[config.mk]
export PLATFORM = ihp-sg13g2
export DESIGN_NAME = tes_vehicle_plant
export DESIGN_NICKNAME = d
export VERILOG_FILES = /design/src/rtl/tes_vehicle_plant_pkg.sv /design/src/rtl/tes_tick_gen.sv /design/src/rtl/tes_vehicle_plant.sv
export SDC_FILE = /design/constraint.sdc
export NUM_CORES = 1
export LEC_CHECK = 0
export BUFFER_PORTS_ARGS = -buffer_cell sg13g2_buf_2
export CORE_ASPECT_RATIO = 1.2
export CORE_UTILIZATION = 60
export CTS_CLUSTER_DIAMETER = 120
export CTS_CLUSTER_SIZE = 4
export DETAILED_ROUTE_END_ITERATION = 10
export PLACE_DENSITY = 0.88
export SYNTH_ARGS = -nofsm -noshare
export SYNTH_HDL_FRONTEND = slang
export SYNTH_SLANG_ARGS = --single-unit
export TNS_END_PERCENT = 20
[constraint.sdc]
create_clock -name clk -period 3.6 [get_ports clk]
set_clock_uncertainty 0.05 [all_clocks]
set_input_delay 0.36 -clock clk [delete_from_list [all_inputs] [get_ports clk]]
set_output_delay 0.36 -clock clk [all_outputs]
set_load 0.05 [all_outputs]
[src/rtl/tes_vehicle_plant_pkg.sv]
// Shared widths, door actuator states and the gap clamp used by the vehicle plant.
package tes_vehicle_plant_pkg;

    localparam int SPEED_W  = 8;
    localparam int DIST_W   = 7;
    localparam int DIST_MAX = 127;

    typedef enum logic [1:0] {
        DOOR_LOCKED    = 2'd0,
        DOOR_UNLOCKING = 2'd1,
        DOOR_OPEN      = 2'd2,
        DOOR_LOCKING   = 2'd3
    } door_state_t;

    // Saturate a signed gap candidate into the unsigned distance range.
    function automatic logic [DIST_W-1:0] clamp_dist(input logic signed [9:0] value);
        if (value < 10'sd0)
            return '0;
        else if (value > 10'sd127)
            return DIST_W'(DIST_MAX);
        else
            return value[DIST_W-1:0];
    endfunction

endpackage

[src/rtl/tes_tick_gen.sv]
// Free-running dynamics tick generator: one-clock pulse every TICK_DIV clocks.
module tes_tick_gen #(
    parameter int TICK_DIV = 4
) (
    input  logic clk,
    input  logic rst,
    output logic tick
);

    localparam int              CW   = $clog2(TICK_DIV);
    localparam logic [CW-1:0]   LAST = CW'(TICK_DIV - 1);

    logic [CW-1:0] count;

    // NOTE: sequential state uses non-blocking assignments so every flop samples pre-edge values.
    always_ff @(posedge clk or negedge rst) begin
        if (!rst)
            count <= '0;
        else if (count == LAST)
            count <= '0;
        else
            count <= count + 1'b1;
    end

    assign tick = (count == LAST);

endmodule

[src/rtl/tes_vehicle_plant.sv]
// Vehicle plant closing the loop around tes_fsm: speed ramp, gap tracking, timed door lock.
module tes_vehicle_plant
    import tes_vehicle_plant_pkg::*;
#(
    parameter int TICK_DIV   = 4,
    parameter int ACCEL_STEP = 2,
    parameter int DECEL_STEP = 3,
    parameter int MAX_SPEED  = 200,
    parameter int DIST_SHIFT = 4,
    parameter int DOOR_DLY   = 3
) (
    input  logic               clk,
    input  logic               rst,
    input  logic               accelerate_car,
    input  logic               unlock_doors,
    input  logic [SPEED_W-1:0] lead_speed,
    input  logic               load_en,
    input  logic [SPEED_W-1:0] load_speed,
    input  logic [DIST_W-1:0]  load_distance,
    output logic [SPEED_W-1:0] car_speed,
    output logic [DIST_W-1:0]  leading_distance,
    output logic               doors_open,
    output logic               door_busy,
    output logic               tick,
    output logic               collision
);

    localparam int            DW        = $clog2(DOOR_DLY + 1);
    localparam logic [DW-1:0] DOOR_LAST = DW'(DOOR_DLY - 1);
    localparam logic [8:0]    ACCEL9    = 9'(ACCEL_STEP);
    localparam logic [8:0]    DECEL9    = 9'(DECEL_STEP);
    localparam logic [8:0]    MAX9      = 9'(MAX_SPEED);

    door_state_t          door_state, door_next;
    logic [DW-1:0]        door_cnt, door_cnt_next;
    logic [8:0]           speed_up, speed_wide;
    logic [SPEED_W-1:0]   speed_next;
    logic signed [9:0]    speed_diff, dist_delta, dist_sum;
    logic [DIST_W-1:0]    dist_next;
    logic                 accel_ok;

    tes_tick_gen #(.TICK_DIV(TICK_DIV)) u_tick_gen (
        .clk  (clk),
        .rst  (rst),
        .tick (tick)
    );

    // Speed is widened to 9 bits so neither the ramp nor the decay can wrap.
    always_comb begin
        accel_ok   = accelerate_car && (door_state == DOOR_LOCKED) && !collision;
        speed_wide = {1'b0, car_speed};
        speed_up   = speed_wide + ACCEL9;
        speed_next = '0;
        if (accel_ok)
            speed_next = (speed_up > MAX9) ? MAX9[SPEED_W-1:0] : speed_up[SPEED_W-1:0];
        else if (speed_wide >= DECEL9)
            speed_next = 8'(speed_wide - DECEL9);
    end

    // Gap change uses the speed before this tick's update; arithmetic shift floors negatives.
    always_comb begin
        speed_diff = $signed({2'b00, lead_speed}) - $signed({2'b00, car_speed});
        dist_delta = speed_diff >>> DIST_SHIFT;
        dist_sum   = $signed({3'b000, leading_distance}) + dist_delta;
        dist_next  = clamp_dist(dist_sum);
    end

    always_ff @(posedge clk or negedge rst) begin
        if (!rst) begin
            car_speed        <= '0;
            leading_distance <= DIST_W'(DIST_MAX);
            collision        <= 1'b0;
        end else if (load_en) begin
            car_speed        <= load_speed;
            leading_distance <= load_distance;
            collision        <= 1'b0;
        end else if (tick) begin
            car_speed        <= speed_next;
            leading_distance <= dist_next;
            if (dist_next == '0)
                collision <= 1'b1;
        end
    end

    // NOTE: defaults first so every path assigns every output and no latch is inferred.
    always_comb begin
        door_next     = door_state;
        door_cnt_next = door_cnt;
        unique case (door_state)
            DOOR_LOCKED: begin
                if (unlock_doors && car_speed == '0) begin
                    door_next     = DOOR_UNLOCKING;
                    door_cnt_next = '0;
                end
            end
            DOOR_UNLOCKING: begin
                // Aborting takes priority over completing the unlock.
                if (!unlock_doors || car_speed != '0) begin
                    door_next     = DOOR_LOCKING;
                    door_cnt_next = '0;
                end else if (door_cnt == DOOR_LAST) begin
                    door_next     = DOOR_OPEN;
                    door_cnt_next = '0;
                end else begin
                    door_cnt_next = door_cnt + 1'b1;
                end
            end
            DOOR_OPEN: begin
                if (!unlock_doors || car_speed != '0) begin
                    door_next     = DOOR_LOCKING;
                    door_cnt_next = '0;
                end
            end
            DOOR_LOCKING: begin
                if (door_cnt == DOOR_LAST) begin
                    door_next     = DOOR_LOCKED;
                    door_cnt_next = '0;
                end else begin
                    door_cnt_next = door_cnt + 1'b1;
                end
            end
            default: begin
                door_next     = DOOR_LOCKED;
                door_cnt_next = '0;
            end
        endcase
    end

    always_ff @(posedge clk or negedge rst) begin
        if (!rst) begin
            door_state <= DOOR_LOCKED;
            door_cnt   <= '0;
        end else begin
            door_state <= door_next;
            door_cnt   <= door_cnt_next;
        end
    end

    assign doors_open = (door_state == DOOR_OPEN);
    assign door_busy  = (door_state == DOOR_UNLOCKING) || (door_state == DOOR_LOCKING);

endmodule
# Word level (Yosys, flattened, before mapping)
# Index checks and enable logic that the tools add are counted.
dict set report totals {
  regBits 22
  inputBits 28
  out_inout_bits 19
  wordCells 65
}
dict set report classes {
  addsub 6
  order_cmp 4
  eq_ne 9
  muxes 24
  n_reduce_logical 16
}
# op n
set ops {}
lappend ops {{two-way mux 8 bit} 5}
lappend ops {{two-way mux 7 bit} 4}
lappend ops {{two-way mux 2 bit} 10}
lappend ops {{greater-than comparator 9 x 8 -> 1 bit (second input constant)} 2}
lappend ops {{one-hot mux 2 bit (4 select lines)} 2}
lappend ops {{adder 8 x 2 -> 9 bit (second input constant)} 1}
lappend ops {{adder 8 x 5 -> 9 bit} 1}
lappend ops {{less-than comparator 9 x 1 -> 1 bit (second input constant)} 1}
lappend ops {{subtractor 8 x 8 -> 9 bit} 1}
lappend ops {{equality test 2 bit (second input constant)} 4}
lappend ops {{greater-or-equal comparator 8 x 2 -> 1 bit (second input constant)} 1}
lappend ops {{zero test 8 bit} 1}
lappend ops {{nonzero test 8 bit} 1}
lappend ops {{subtractor 8 x 2 -> 8 bit (second input constant)} 1}
lappend ops {{zero test 7 bit} 1}
lappend ops {{adder 2 x 1 -> 2 bit (second input constant)} 2}
lappend ops {{inequality test 2 x 1 -> 1 bit (second input constant)} 2}
lappend ops {{AND reduction 2 bit} 2}
lappend ops {{AND reduction 4 bit} 1}
lappend ops {{nonzero test 2 bit} 2}
lappend ops {{logical AND 1 bit} 3}
lappend ops {{two-way mux 1 bit} 3}
lappend ops {{inequality test 3 bit (second input constant)} 1}
lappend ops {{equality test 2 x 1 -> 1 bit (second input constant)} 1}
lappend ops {{other kinds (4)} 6}

# Longest topological paths before layout
# Gate-level depths: netlist of run 1.
dict set report logic_depth {
  depth_word 9
  depth_mapped 11
  depth_no_buf 10
}

# Cells and area by module
# Synthesis of run 1 repeated with hierarchy kept, for this count alone.
dict set report hier_totals {
  cells_unflattened 328
  area_unflattened_um2 3991.2
}
# mod n_inst cells_each area_per_inst_um2 seq_area_each_um2
set modules_own_cells {}
lappend modules_own_cells {tes_vehicle_plant 1 323 3864.2 979.8}
lappend modules_own_cells {tes_tick_gen 1 5 127.0 98.0}

# Least setup slack after synthesis of run 1
# No wires, ideal clock.
dict set report synth_path {
  path_kind {flip-flop to flip-flop}
  from {register car_speed[0]}
  to {register leading_distance[0]}
  setup_ps 125
  t_arrival_ps 2113
  required_time_ps 3425
  setup_slack_ps 1312
  stages_incl_launch_ff 11
  n_path_buf 0
  period_less_slack_ps 2288
  cell_sequence {dfrbpq_1 -> nor2b_2 -> o21ai_1 -> a21o_2 -> or4_2 -> nand3_1 -> a221oi_1 -> a221oi_1 -> nand3_1 -> a221oi_1 -> o21ai_1}
}
dict set report synth_via {
  elab_chain_len 7
  word_cells_on_any_way 8
  classes_between {2 x add/sub; 2 x order compare; 4 x mux}
}
# item line_no
set synth_rtl {}
lappend synth_rtl {{from (decl)} tes_vehicle_plant.sv:20} ;# output logic [SPEED_W-1:0] car_speed,
lappend synth_rtl {{from (signal assigned)} tes_vehicle_plant.sv:74} ;# car_speed <= load_speed;
lappend synth_rtl {{from (signal assigned)} tes_vehicle_plant.sv:78} ;# car_speed <= speed_next;
lappend synth_rtl {{subtractor 8 x 8 -> 9 bit *} tes_vehicle_plant.sv:62} ;# speed_diff = $signed({2'b00, lead_speed}) - $signed({2'b00, car_speed});
lappend synth_rtl {{adder 8 x 5 -> 9 bit *} tes_vehicle_plant.sv:64} ;# dist_sum = $signed({3'b000, leading_distance}) + dist_delta;
lappend synth_rtl {{greater-than comparator 9 x 8 -> 1 bit} tes_vehicle_plant_pkg.sv:19} ;# else if (value > 10'sd127)
lappend synth_rtl {{two-way mux 7 bit} tes_vehicle_plant_pkg.sv:19}
lappend synth_rtl {{two-way mux 7 bit *} tes_vehicle_plant_pkg.sv:17} ;# if (value < 10'sd0)
lappend synth_rtl {{two-way mux 7 bit *} tes_vehicle_plant.sv:77} ;# end else if (tick) begin
lappend synth_rtl {{two-way mux 7 bit *} tes_vehicle_plant.sv:73} ;# end else if (load_en) begin
lappend synth_rtl {{to (signal assigned)} tes_vehicle_plant.sv:71} ;# leading_distance <= DIST_W'(DIST_MAX);
lappend synth_rtl {{to (signal assigned)} tes_vehicle_plant.sv:75} ;# leading_distance <= load_distance;
lappend synth_rtl {{to (signal assigned)} tes_vehicle_plant.sv:79} ;# leading_distance <= dist_next;
lappend synth_rtl {{to (decl)} tes_vehicle_plant.sv:21} ;# output logic [DIST_W-1:0] leading_distance,
# Mark *: on every way between the ends. The rest lies on a longest branch, timed or not. The select of a mux whose other input is x is not followed.
# A chain may end at the register's enable or synchronous reset.

# Worst setup path after layout of run 1
dict set report layout_path {
  from {register car_speed[5]}
  to {register leading_distance[3]}
}
# Same word-level chain as after synthesis.

==> impl_metrics.csv, run 1 <==
group,metric,value,unit
grt,grt_pass1_wl,13.6,mm
worst_hold_path,min_path_type,"flip-flop to flip-flop",
floorplan,fp.coreArea,0.00638,mm2
placed_design,hpwl,6.57,mm
critical_path,cp_cell_sequence,"buf_1, xor2_1, a21oi_1, nor4_1, a221oi_1, nor4_2, o21ai_1, a221oi_1, nand3_1, a221oi_1, o21ai_1",
floorplan,die_width,109,um
sta,drv_fanout,0,
job,maxCapViolations,0,
clocking,cts_setup_buffers,0,
grt,antenna_found_initial,0,
clocking,clk_pin_slew_worst_paths,0.04,ns
power_and_ir_drop,max-vdd-ir-drop,0.00231,V
critical_path,slowest_stage,"a221oi_1",
critical_path,r2r_end,"leading_distance[3]$_DFFE_PN1P_",
critical_path,crit_type,"flip-flop to flip-flop",
power_and_ir_drop,p_comb_share,42.6,%
sta,rsz0062_at_grt,"no",
floorplan,die_h,124,um
power_and_ir_drop,clockPowerShare,11.9,%
grt,grtUsageTotal,8.68,%
power_and_ir_drop,p_int,580,uW
synth,yosys_warnings,1,
clocking,clkLatencyLatePin,0.20,ns
placed_design,pre_cts_ws,1.09,ns
layout,mostFrequentLayoutCell,"buf_2",
sta,setup_slack,1.10,ns
routing,drc,0,
sta,finalCritPeriodShare,69.4,%
synth,synth-seq-cells,22,
worst_hold_path,hold_start,"u_tick_gen.count[0]$_DFF_PN0_",
grt,overflow,0,
placed_design,io_buffer_count,46,
routing,vias,2443,
critical_path,critPathRequiredTime,3.63,ns
clocking,cts_tree,"built",
sta,relSlewSlack,79.5,%
critical_path,crit_top_cell,"a221oi_1",
synth,synth_cell_types,35,
routing,ant_nets,0,
sta,tightestPinTransition,0.515,ns
clocking,cts_resized,0,
clocking,numCtsBuffers,5,
floorplan,die_area,0.0134,mm2
synth,postSynthAreaPerCell,12.6,um2
worst_hold_path,hold_end,"u_tick_gen.count[0]$_DFF_PN0_",
sta,max_freq,400,MHz
placed_design,gp_congestion,0.490,
floorplan,start_util,61.4,%
synth,ys_seq_area_share,27.5,%
power_and_ir_drop,total_leakage_power,0.139,uW
clocking,clockRootBuffer,"buf_4",
routing,wl_per_cell,22.3,um
power_and_ir_drop,pwr-share-seq,45.5,%
critical_path,setup.worst_path.start_class,"flip-flop",
routing,wirelength,8.23,mm
power_and_ir_drop,power.density,209,mW/mm2
critical_path,cp.arrival,2.52,ns
sta,whs,0.224,ns
routing,drt_iter0_drc,187,
clocking,holdBufCountCts,0,
sta,fin_crit,2.50,ns
clocking,cts_max_path_buffers,2,
grt,grt_max_degree,9,
layout,fillers,369,
floorplan,n_tap_cell,0,
clocking,htree_levels,2,
synth,netlist_instances,312,
critical_path,critPathCaptureType,"flip-flop",
layout,utilization,68.7,%
power_and_ir_drop,switching_share,36.6,%
critical_path,r2r_setup_slack,1.10,ns
critical_path,cp_max_fo,8,
sta,drv_slew,0,
clocking,cts.sinks,22,
synth,syn_nets,340,
routing,routed_via_density,6.62,
synth,synth_ff_type,"dfrbpq_1",
layout,drive_gt1_share,16.5,%
layout,syn2layout_area_growth,11.9,%
layout,layout.nets,397,
floorplan,ios,47,
routing,firstDrtPassIters,4,
sta,finalSetupViolCount,0,
critical_path,r2r_cells,11,
layout,mostFrequentLayoutCells,"buf_2, o21ai_1, nand2_1, nor2_1, inv_1",
layout,n_antenna_cell,0,
synth,synthesis.area,0.00392,mm2
worst_hold_path,hold-path-cell-count,1,
grt,grt_pass1_vias,2327,
critical_path,path_buf_inv,1,
power_and_ir_drop,switchingPower,335,uW
sta,setup_tns,0,ns
status,outcome,"finished clean",
sta,final_hold_viol_count,0,
critical_path,crit_family,"compound AO/OA/AOI/OAI gates",
floorplan,placementRows,23,
critical_path,r2r_start,"car_speed[5]$_DFFE_PN0P_",
critical_path,critPathMaxStageDelay,0.37,ns
## power by group through the flow
stage,logic [uW],clock network (uW),registers [uW]
after floorplan,278,0,434
after global placement,380,0,417
after detailed placement,386,0,419
after CTS,389,111,416
after global routing,432,124,421
final,390,109,416
## worst register-to-register path, delay by kind of cell, from the launching register on
kind                   cells  stage delay (ns)
AND/OR/NAND/NOR            3             0.63
flip-flops                 1             0.27
buffers and inverters      1             0.19
XOR/XNOR                   1             0.17
AO/OA/AOI/OAI              6             1.07
## per-layer routing
metal / up-vias / routed length (um) / track usage (%)
Metal5: - / 4 / 0
Metal4: 2 / 414 / 0.286
Metal3: 77 / 3320 / 11.8
Metal2: 1114 / 4490 / 24.4
Metal1: 1250 / - / -
## synthesized netlist by cell type, drive strengths merged (5+ instances only)
library cell | number | area share, %
a21o | 6 | 2.0
nor2 | 30 | 5.6
a221oi | 16 | 5.9
mux2 | 8 | 3.8
nand4 | 5 | 1.4
inv | 24 | 3.3
nor4 | 9 | 3.1
a21oi | 19 | 4.4
a22oi | 11 | 3.0
nand2b | 17 | 3.9
o21ai | 43 | 10
nand2 | 30 | 5.6
and2 | 7 | 1.6
nand3 | 12 | 2.8
buf | 12 | 3.7
nor2b | 8 | 2.0
xnor2 | 6 | 2.2
dfrbpq | 22 | 28
nor3 | 10 | 2.3
## metrics by stage
stage,cells,cell area (um2),power [uW]
after detailed placement,362,4300,805
after floorplan,312,3920,712
after global placement,362,4300,796
final,369,4380,915
after global routing,369,4380,977
after CTS,369,4380,916
## sequential cells by signal (all words and copies together) (netlist names)
name	cells
door_state	2
u_tick_gen.count	2
car_speed	8
door_cnt	2
collision	1
leading_distance	7
## final cells by class
type | count | area, um2 | share of cell area (%)
Multi-Input combinational cell | 253 | 2550 | 58.2
Sequential cell | 22 | 1080 | 24.6
Timing Repair Buffer | 63 | 541 | 12.3
Inverter | 24 | 131 | 2.98
Clock buffer | 5 | 72.6 | 1.66
Clock inverter | 2 | 10.9 | 0.248
## cell families (layout without fill, tap and decap cells)
group	count (synthesis)	in the layout	synth area share [%]
buffers and inverters	37	94	7.37
AOI/OAI and AO/OA	95	95	25.3
muxes	8	8	3.80
DFF	22	22	27.5
and+or+nand+nor	140	140	32.3
xor gates and xnor gates	10	10	3.71
## how the worst max path moves through the flow
| stage | endpoint | slack (ns) | cells past startpoint | from |
|---|---|---|---|---|
| 6_report | leading_distance[3]$_DFFE_PN1P_ | 1.10 | 11 | car_speed[5]$_DFFE_PN0P_ |
| 5_1_grt | leading_distance[3]$_DFFE_PN1P_ | 0.86 | 11 | car_speed[5]$_DFFE_PN0P_ |
| 4_1_cts | leading_distance[3]$_DFFE_PN1P_ | 1.15 | 11 | car_speed[5]$_DFFE_PN0P_ |
| 3_5_place_dp | leading_distance[3]$_DFFE_PN1P_ | 1.09 | 11 | lead_speed[0] |
| 3_3_place_gp | leading_distance[0]$_DFFE_PN1P_ | 1.18 | 11 | lead_speed[4] |
| 2_1_floorplan | leading_distance[0]$_DFFE_PN1P_ | 1.31 | 10 | car_speed[0]$_DFFE_PN0P_ |
Note: power is estimated with default switching activity, not from simulation.
==> run 2, diff against run 1 <==
- CORE_UTILIZATION: 60 -> 52
- PLACE_DENSITY: 0.88 -> 0.81
- clock period: 3.6 -> 2.1 ns (I/O delays scaled with it)
==> impl_metrics.csv, run 2 (synthesis gave the netlist of run 1 again) <==
group,metric,value,unit
status,outcome,"finished clean",
clocking,clkLatencyLatePin,0.19,ns
clocking,clockRootBuffer,"buf_4",
critical_path,critPathCaptureType,"flip-flop",
power_and_ir_drop,switching_share,36.1,%
grt,grt_max_degree,9,
routing,drc,0,
placed_design,io_buffer_count,46,
power_and_ir_drop,p_comb_share,45.0,%
sta,final_hold_viol_count,0,
power_and_ir_drop,max-vdd-ir-drop,0.00432,V
power_and_ir_drop,total_leakage_power,0.179,uW
clocking,htree_levels,2,
routing,routed-wl-metal3,3.32,mm
sta,finalCritPeriodShare,97.3,%
power_and_ir_drop,pwr-share-seq,43.6,%
worst_hold_path,hold_start,"load_speed[3]",
layout,fillers,399,
floorplan,fp.coreArea,0.00714,mm2
clocking,numCtsBuffers,5,
sta,finalSetupViolCount,0,
routing,wirelength,8.80,mm
critical_path,critPathRequiredTime,2.11,ns
layout,syn2layout_area_growth,17.4,%
clocking,cts.sinks,22,
floorplan,n_tap_cell,0,
layout,reg_top3,"car_speed x8, leading_distance x7",
routing,ant_nets,0,
clocking,clk_pin_slew_worst_paths,0.04,ns
routing,metal2Wirelength,4.78,mm
sta,relSlewSlack,78.8,%
critical_path,crit_type,"flip-flop to flip-flop",
sta,max_freq,489,MHz
floorplan,placementRows,24,
layout,mostFrequentLayoutCells,"buf_2, o21ai_1, buf_1, nand2_1, nor2_1",
sta,fin_crit,2.04,ns
grt,overflow,0,
layout,n_antenna_cell,0,
grt,grt_pass1_vias,2392,
power_and_ir_drop,switchingPower,584,uW
routing,route.metal4.wl,669,um
grt,grtUsageTotal,8.07,%
clocking,holdBufCountCts,0,
critical_path,r2r_start,"car_speed[0]$_DFFE_PN0P_",
floorplan,die_h,130,um
critical_path,cp-startpoint,"car_speed[0]$_DFFE_PN0P_",
layout,mostFrequentLayoutCell,"buf_2",
layout,largest_register_ff_count,8,
sta,rsz0062_at_grt,"yes",
floorplan,die_area,0.0149,mm2
grt,antenna_found_initial,0,
sta,whs,0.139,ns
worst_hold_path,min_path_type,"input pin to flip-flop",
sta,tightestPinTransition,0.533,ns
clocking,cts_tree,"built",
job,maxCapViolations,0,
placed_design,gp_congestion,0.483,
routing,vias,2570,
sta,drv_slew,0,
routing,firstDrtPassIters,4,
routing,drt_iter0_drc,184,
power_and_ir_drop,p_int,1030,uW
floorplan,die_width,114,um
placed_design,hpwl,7.00,mm
critical_path,cp_max_fo,6,
layout,utilization,64.4,%
grt,grt_pass1_wl,14.2,mm
power_and_ir_drop,clockPowerShare,11.4,%
routing,routed_via_density,6.47,
floorplan,ios,47,
layout,drive_gt1_share,16.6,%
routing,wl_per_cell,22.2,um
critical_path,setup.worst_path.start_class,"flip-flop",
sta,drv_fanout,0,
critical_path,cp.arrival,2.05,ns
clocking,cts_max_path_buffers,2,
layout,regMostFlops,"car_speed",
power_and_ir_drop,power.density,352,mW/mm2
layout,layout.nets,424,
sta,setup_tns,0,ns
floorplan,start_util,54.9,%
## run 2: cell types whose count changed in the layout (fill, tap and decap cells not counted), sizes merged
cell,delta
buf,+28
## run 2: per-layer routing
layer	global-route usage [%]	part of all wire (%)
Metal2	22.6	54
Metal3	10.8	38
Metal4	0	7.6
Metal5	0	0.39
## run 2: through the flow
step	total power (uW)	instance area, um2	instances	worst slack [ns]
floorplan	1220	3920	312	-0.0540
global placement	1390	4430	379	-0.000540
detailed placement	1410	4430	379	-0.100
CTS	1600	4530	388	0.0314
global route	1710	4600	397	-0.0981
finish	1620	4600	397	0.0562
## run 2: power groups by stage
stage | combinational [uW] | clock, uW | sequential, uW
2_1_floorplan | 476 | 0 | 744
3_3_place_gp | 684 | 0 | 709
3_5_place_dp | 700 | 0 | 711
4_1_cts | 708 | 188 | 705
5_1_grt | 795 | 205 | 712
6_report | 727 | 184 | 705
## run 2: critical path, cell delays in order (launching register included)
cell and delay, ns:
dfrbpq_2 0.19, nor2b_2 0.15, o21ai_1 0.12, a21o_2 0.20, o21ai_1 0.11, nand3_1 0.15, a221oi_1 0.23, buf_1 0.15
a21oi_1 0.12, nor2_2 0.12, buf_1 0.13, a221oi_1 0.10, o21ai_1 0.11
## run 2: layout make-up
| type | count | area (um2) | area share, % |
|---|---|---|---|
| multi-input combinational | 253 | 2560 | 55.6 |
| sequential | 22 | 1080 | 23.5 |
| timing repair buffer | 90 | 740 | 16.1 |
| inverter | 24 | 131 | 2.84 |
| clock buffer | 6 | 79.8 | 1.74 |
| clock inverter | 2 | 10.9 | 0.237 |
## run 2: worst paths after layout
check | slack, ns | cells after the start | endpoint
min in group asynchronous | 0.22 | 1 | car_speed[0]$_DFFE_PN0P_
hold / removal | 0.14 | 3 | car_speed[3]$_DFFE_PN0P_
setup reg to reg | 0.06 | 12 | leading_distance[2]$_DFFE_PN1P_
hold reg to reg | 0.22 | 1 | u_tick_gen.count[0]$_DFF_PN0_
max in group asynchronous | 1.48 | 2 | leading_distance[3]$_DFFE_PN1P_
setup / recovery | 0.06 | 12 | leading_distance[2]$_DFFE_PN1P_
## run 2: repair_timing
item	4_1_cts	5_1_grt
endpoints found under the hold margin	0	0
resized for setup	1	1
pin swaps	1	11
setup buffers	1	9
endpoints found under the setup margin	5	6
==> run 3, diff against run 2 <==
- PLACE_DENSITY: 0.81 -> 0.78
==> impl_metrics.csv, run 3 (synthesis gave the netlist of run 1 again) <==
group,metric,value,unit
status,outcome,"finished clean",
clocking,cts_max_path_buffers,2,
grt,antenna_found_initial,0,
floorplan,placementRows,24,
power_and_ir_drop,total_leakage_power,0.179,uW
routing,highest_layer,"Metal5",
routing,route.metal4.wl,525,um
clocking,numCtsBuffers,5,
floorplan,start_util,54.9,%
sta,drv_slew,0,
layout,mostFrequentLayoutCells,"buf_2, o21ai_1, buf_1, nand2_1, nor2_1",
floorplan,die_area,0.0149,mm2
critical_path,setup.worst_path.start_class,"flip-flop",
power_and_ir_drop,max-vdd-ir-drop,0.00378,V
sta,max_freq,491,MHz
worst_hold_path,min_path_type,"input pin to flip-flop",
sta,rsz0062_at_grt,"yes",
clocking,cts.sinks,22,
clocking,clockRootBuffer,"buf_4",
critical_path,critPathCaptureType,"flip-flop",
power_and_ir_drop,power.density,351,mW/mm2
routing,routed_via_density,6.38,
placed_design,gp_congestion,0.485,
clocking,clk_pin_slew_worst_paths,0.04,ns
routing,wl_per_cell,21.8,um
grt,grtUsageTotal,7.97,%
layout,instances_no_fill,399,
sta,finalCritPeriodShare,97.0,%
sta,setup_slack,0.0634,ns
layout,syn2layout_area_growth,18.0,%
grt,grt_pass1_wl,13.7,mm
routing,drt_iter0_drc,227,
floorplan,fp.coreArea,0.00714,mm2
clocking,htree_levels,2,
sta,final_hold_viol_count,0,
sta,finalSetupViolCount,0,
critical_path,cp.arrival,2.06,ns
floorplan,n_tap_cell,0,
layout,regMostFlops,"car_speed",
floorplan,ios,47,
critical_path,cp_max_fo,6,
routing,wirelength,8.68,mm
layout,mostFrequentLayoutCell,"buf_2",
grt,grt_pass1_vias,2305,
sta,drv_fanout,0,
job,maxCapViolations,0,
routing,vias,2544,
floorplan,die_width,114,um
placed_design,pre_cts_ws,-0.0584,ns
layout,drive_gt1_share,17.3,%
critical_path,critPathRequiredTime,2.12,ns
routing,firstDrtPassIters,4,
placed_design,place_inst,380,
routing,ant_nets,0,
sta,whs,0.128,ns
sta,setup_tns,0,ns
grt,overflow,0,
sta,relSlewSlack,78.9,%
placed_design,io_buffer_count,46,
sta,fin_crit,2.04,ns
layout,layout.nets,426,
placed_design,hpwl,6.91,mm
layout,reg_top3,"car_speed x8, leading_distance x7",
routing,routed-wl-metal3,3.49,mm
routing,metal2Wirelength,4.63,mm
routing,drc,0,
clocking,cts_tree,"built",
clocking,clkLatencyLatePin,0.19,ns
critical_path,crit_type,"flip-flop to flip-flop",
layout,n_antenna_cell,0,
layout,fillers,396,
clocking,holdBufCountCts,0,
layout,largest_register_ff_count,8,
grt,grt_max_degree,9,
floorplan,die_h,130,um
sta,tightestPinTransition,0.528,ns
[run 3: changes by cell type in the layout (fill, tap and decap cells not counted)]
cell     previous run  this run
buf_2              48        50
a21oi_1            19        18
a21oi_2             0         1
[run 3: timing repair]
action / 4_1_cts / 5_1_grt
setup buffers: 2 / 9
gates resized for setup: 0 / 5
pin swaps: 1 / 13
endpoints found under the setup margin: 5 / 8
[run 3: metrics by stage]
stage	area [um2]	power, uW	utilization [%]
final	4620	1620	64.7
after global routing	4620	1730	64.7
after CTS	4540	1600	63.6
after detailed placement	4430	1400	62.1
after global placement	4430	1390	62.1
after floorplan	3920	1220	-
[run 3: power by group]
group	switching, uW	internal, uW	total, uW
registers	49.8	656	706
clock network	92.6	95.9	189
logic	446	282	728
total	588	1030	1620
[run 3: layout make-up]
cell class / count / area [um2] / area share, %
sequential: 22 / 1080 / 23.4
clock inverter: 2 / 10.9 / 0.236
inverter: 24 / 131 / 2.83
clock buffer: 6 / 79.8 / 1.73
multi-input combinational: 253 / 2560 / 55.4
timing repair buffer: 92 / 758 / 16.4
[run 3: metal layers]
metal / vias up / GRT usage, %
Metal3: 78 / 11.1
Metal5: - / 0
Metal4: 3 / 0
Metal1: 1313 / -
Metal2: 1150 / 21.8
[run 3: final timing paths]
kind | from | endpoint | slack, ns | depth (start not counted)
max | car_speed[0]$_DFFE_PN0P_ | leading_distance[2]$_DFFE_PN1P_ | 0.06 | 12
min reg2reg | u_tick_gen.count[0]$_DFF_PN0_ | u_tick_gen.count[0]$_DFF_PN0_ | 0.23 | 1
max in group asynchronous | rst | door_cnt[0]$_DFFE_PN0P_ | 1.32 | 3
min in group asynchronous | rst | leading_distance[5]$_DFFE_PN1P_ | 0.17 | 1
max reg2reg | car_speed[0]$_DFFE_PN0P_ | leading_distance[2]$_DFFE_PN1P_ | 0.06 | 12
min | load_speed[0] | car_speed[0]$_DFFE_PN0P_ | 0.13 | 3
[run 3: worst max-delay path: stages (launching register included)]
cell	delay [ns]
dfrbpq_2	0.19
nor2b_2	0.09
a221oi_1	0.18
a21o_2	0.20
buf_1	0.09
nor3_1	0.05
nor4_2	0.19
o21ai_1	0.11
a221oi_1	0.18
buf_2	0.14
nand3_1	0.18
a221oi_1	0.18
o21ai_1	0.09
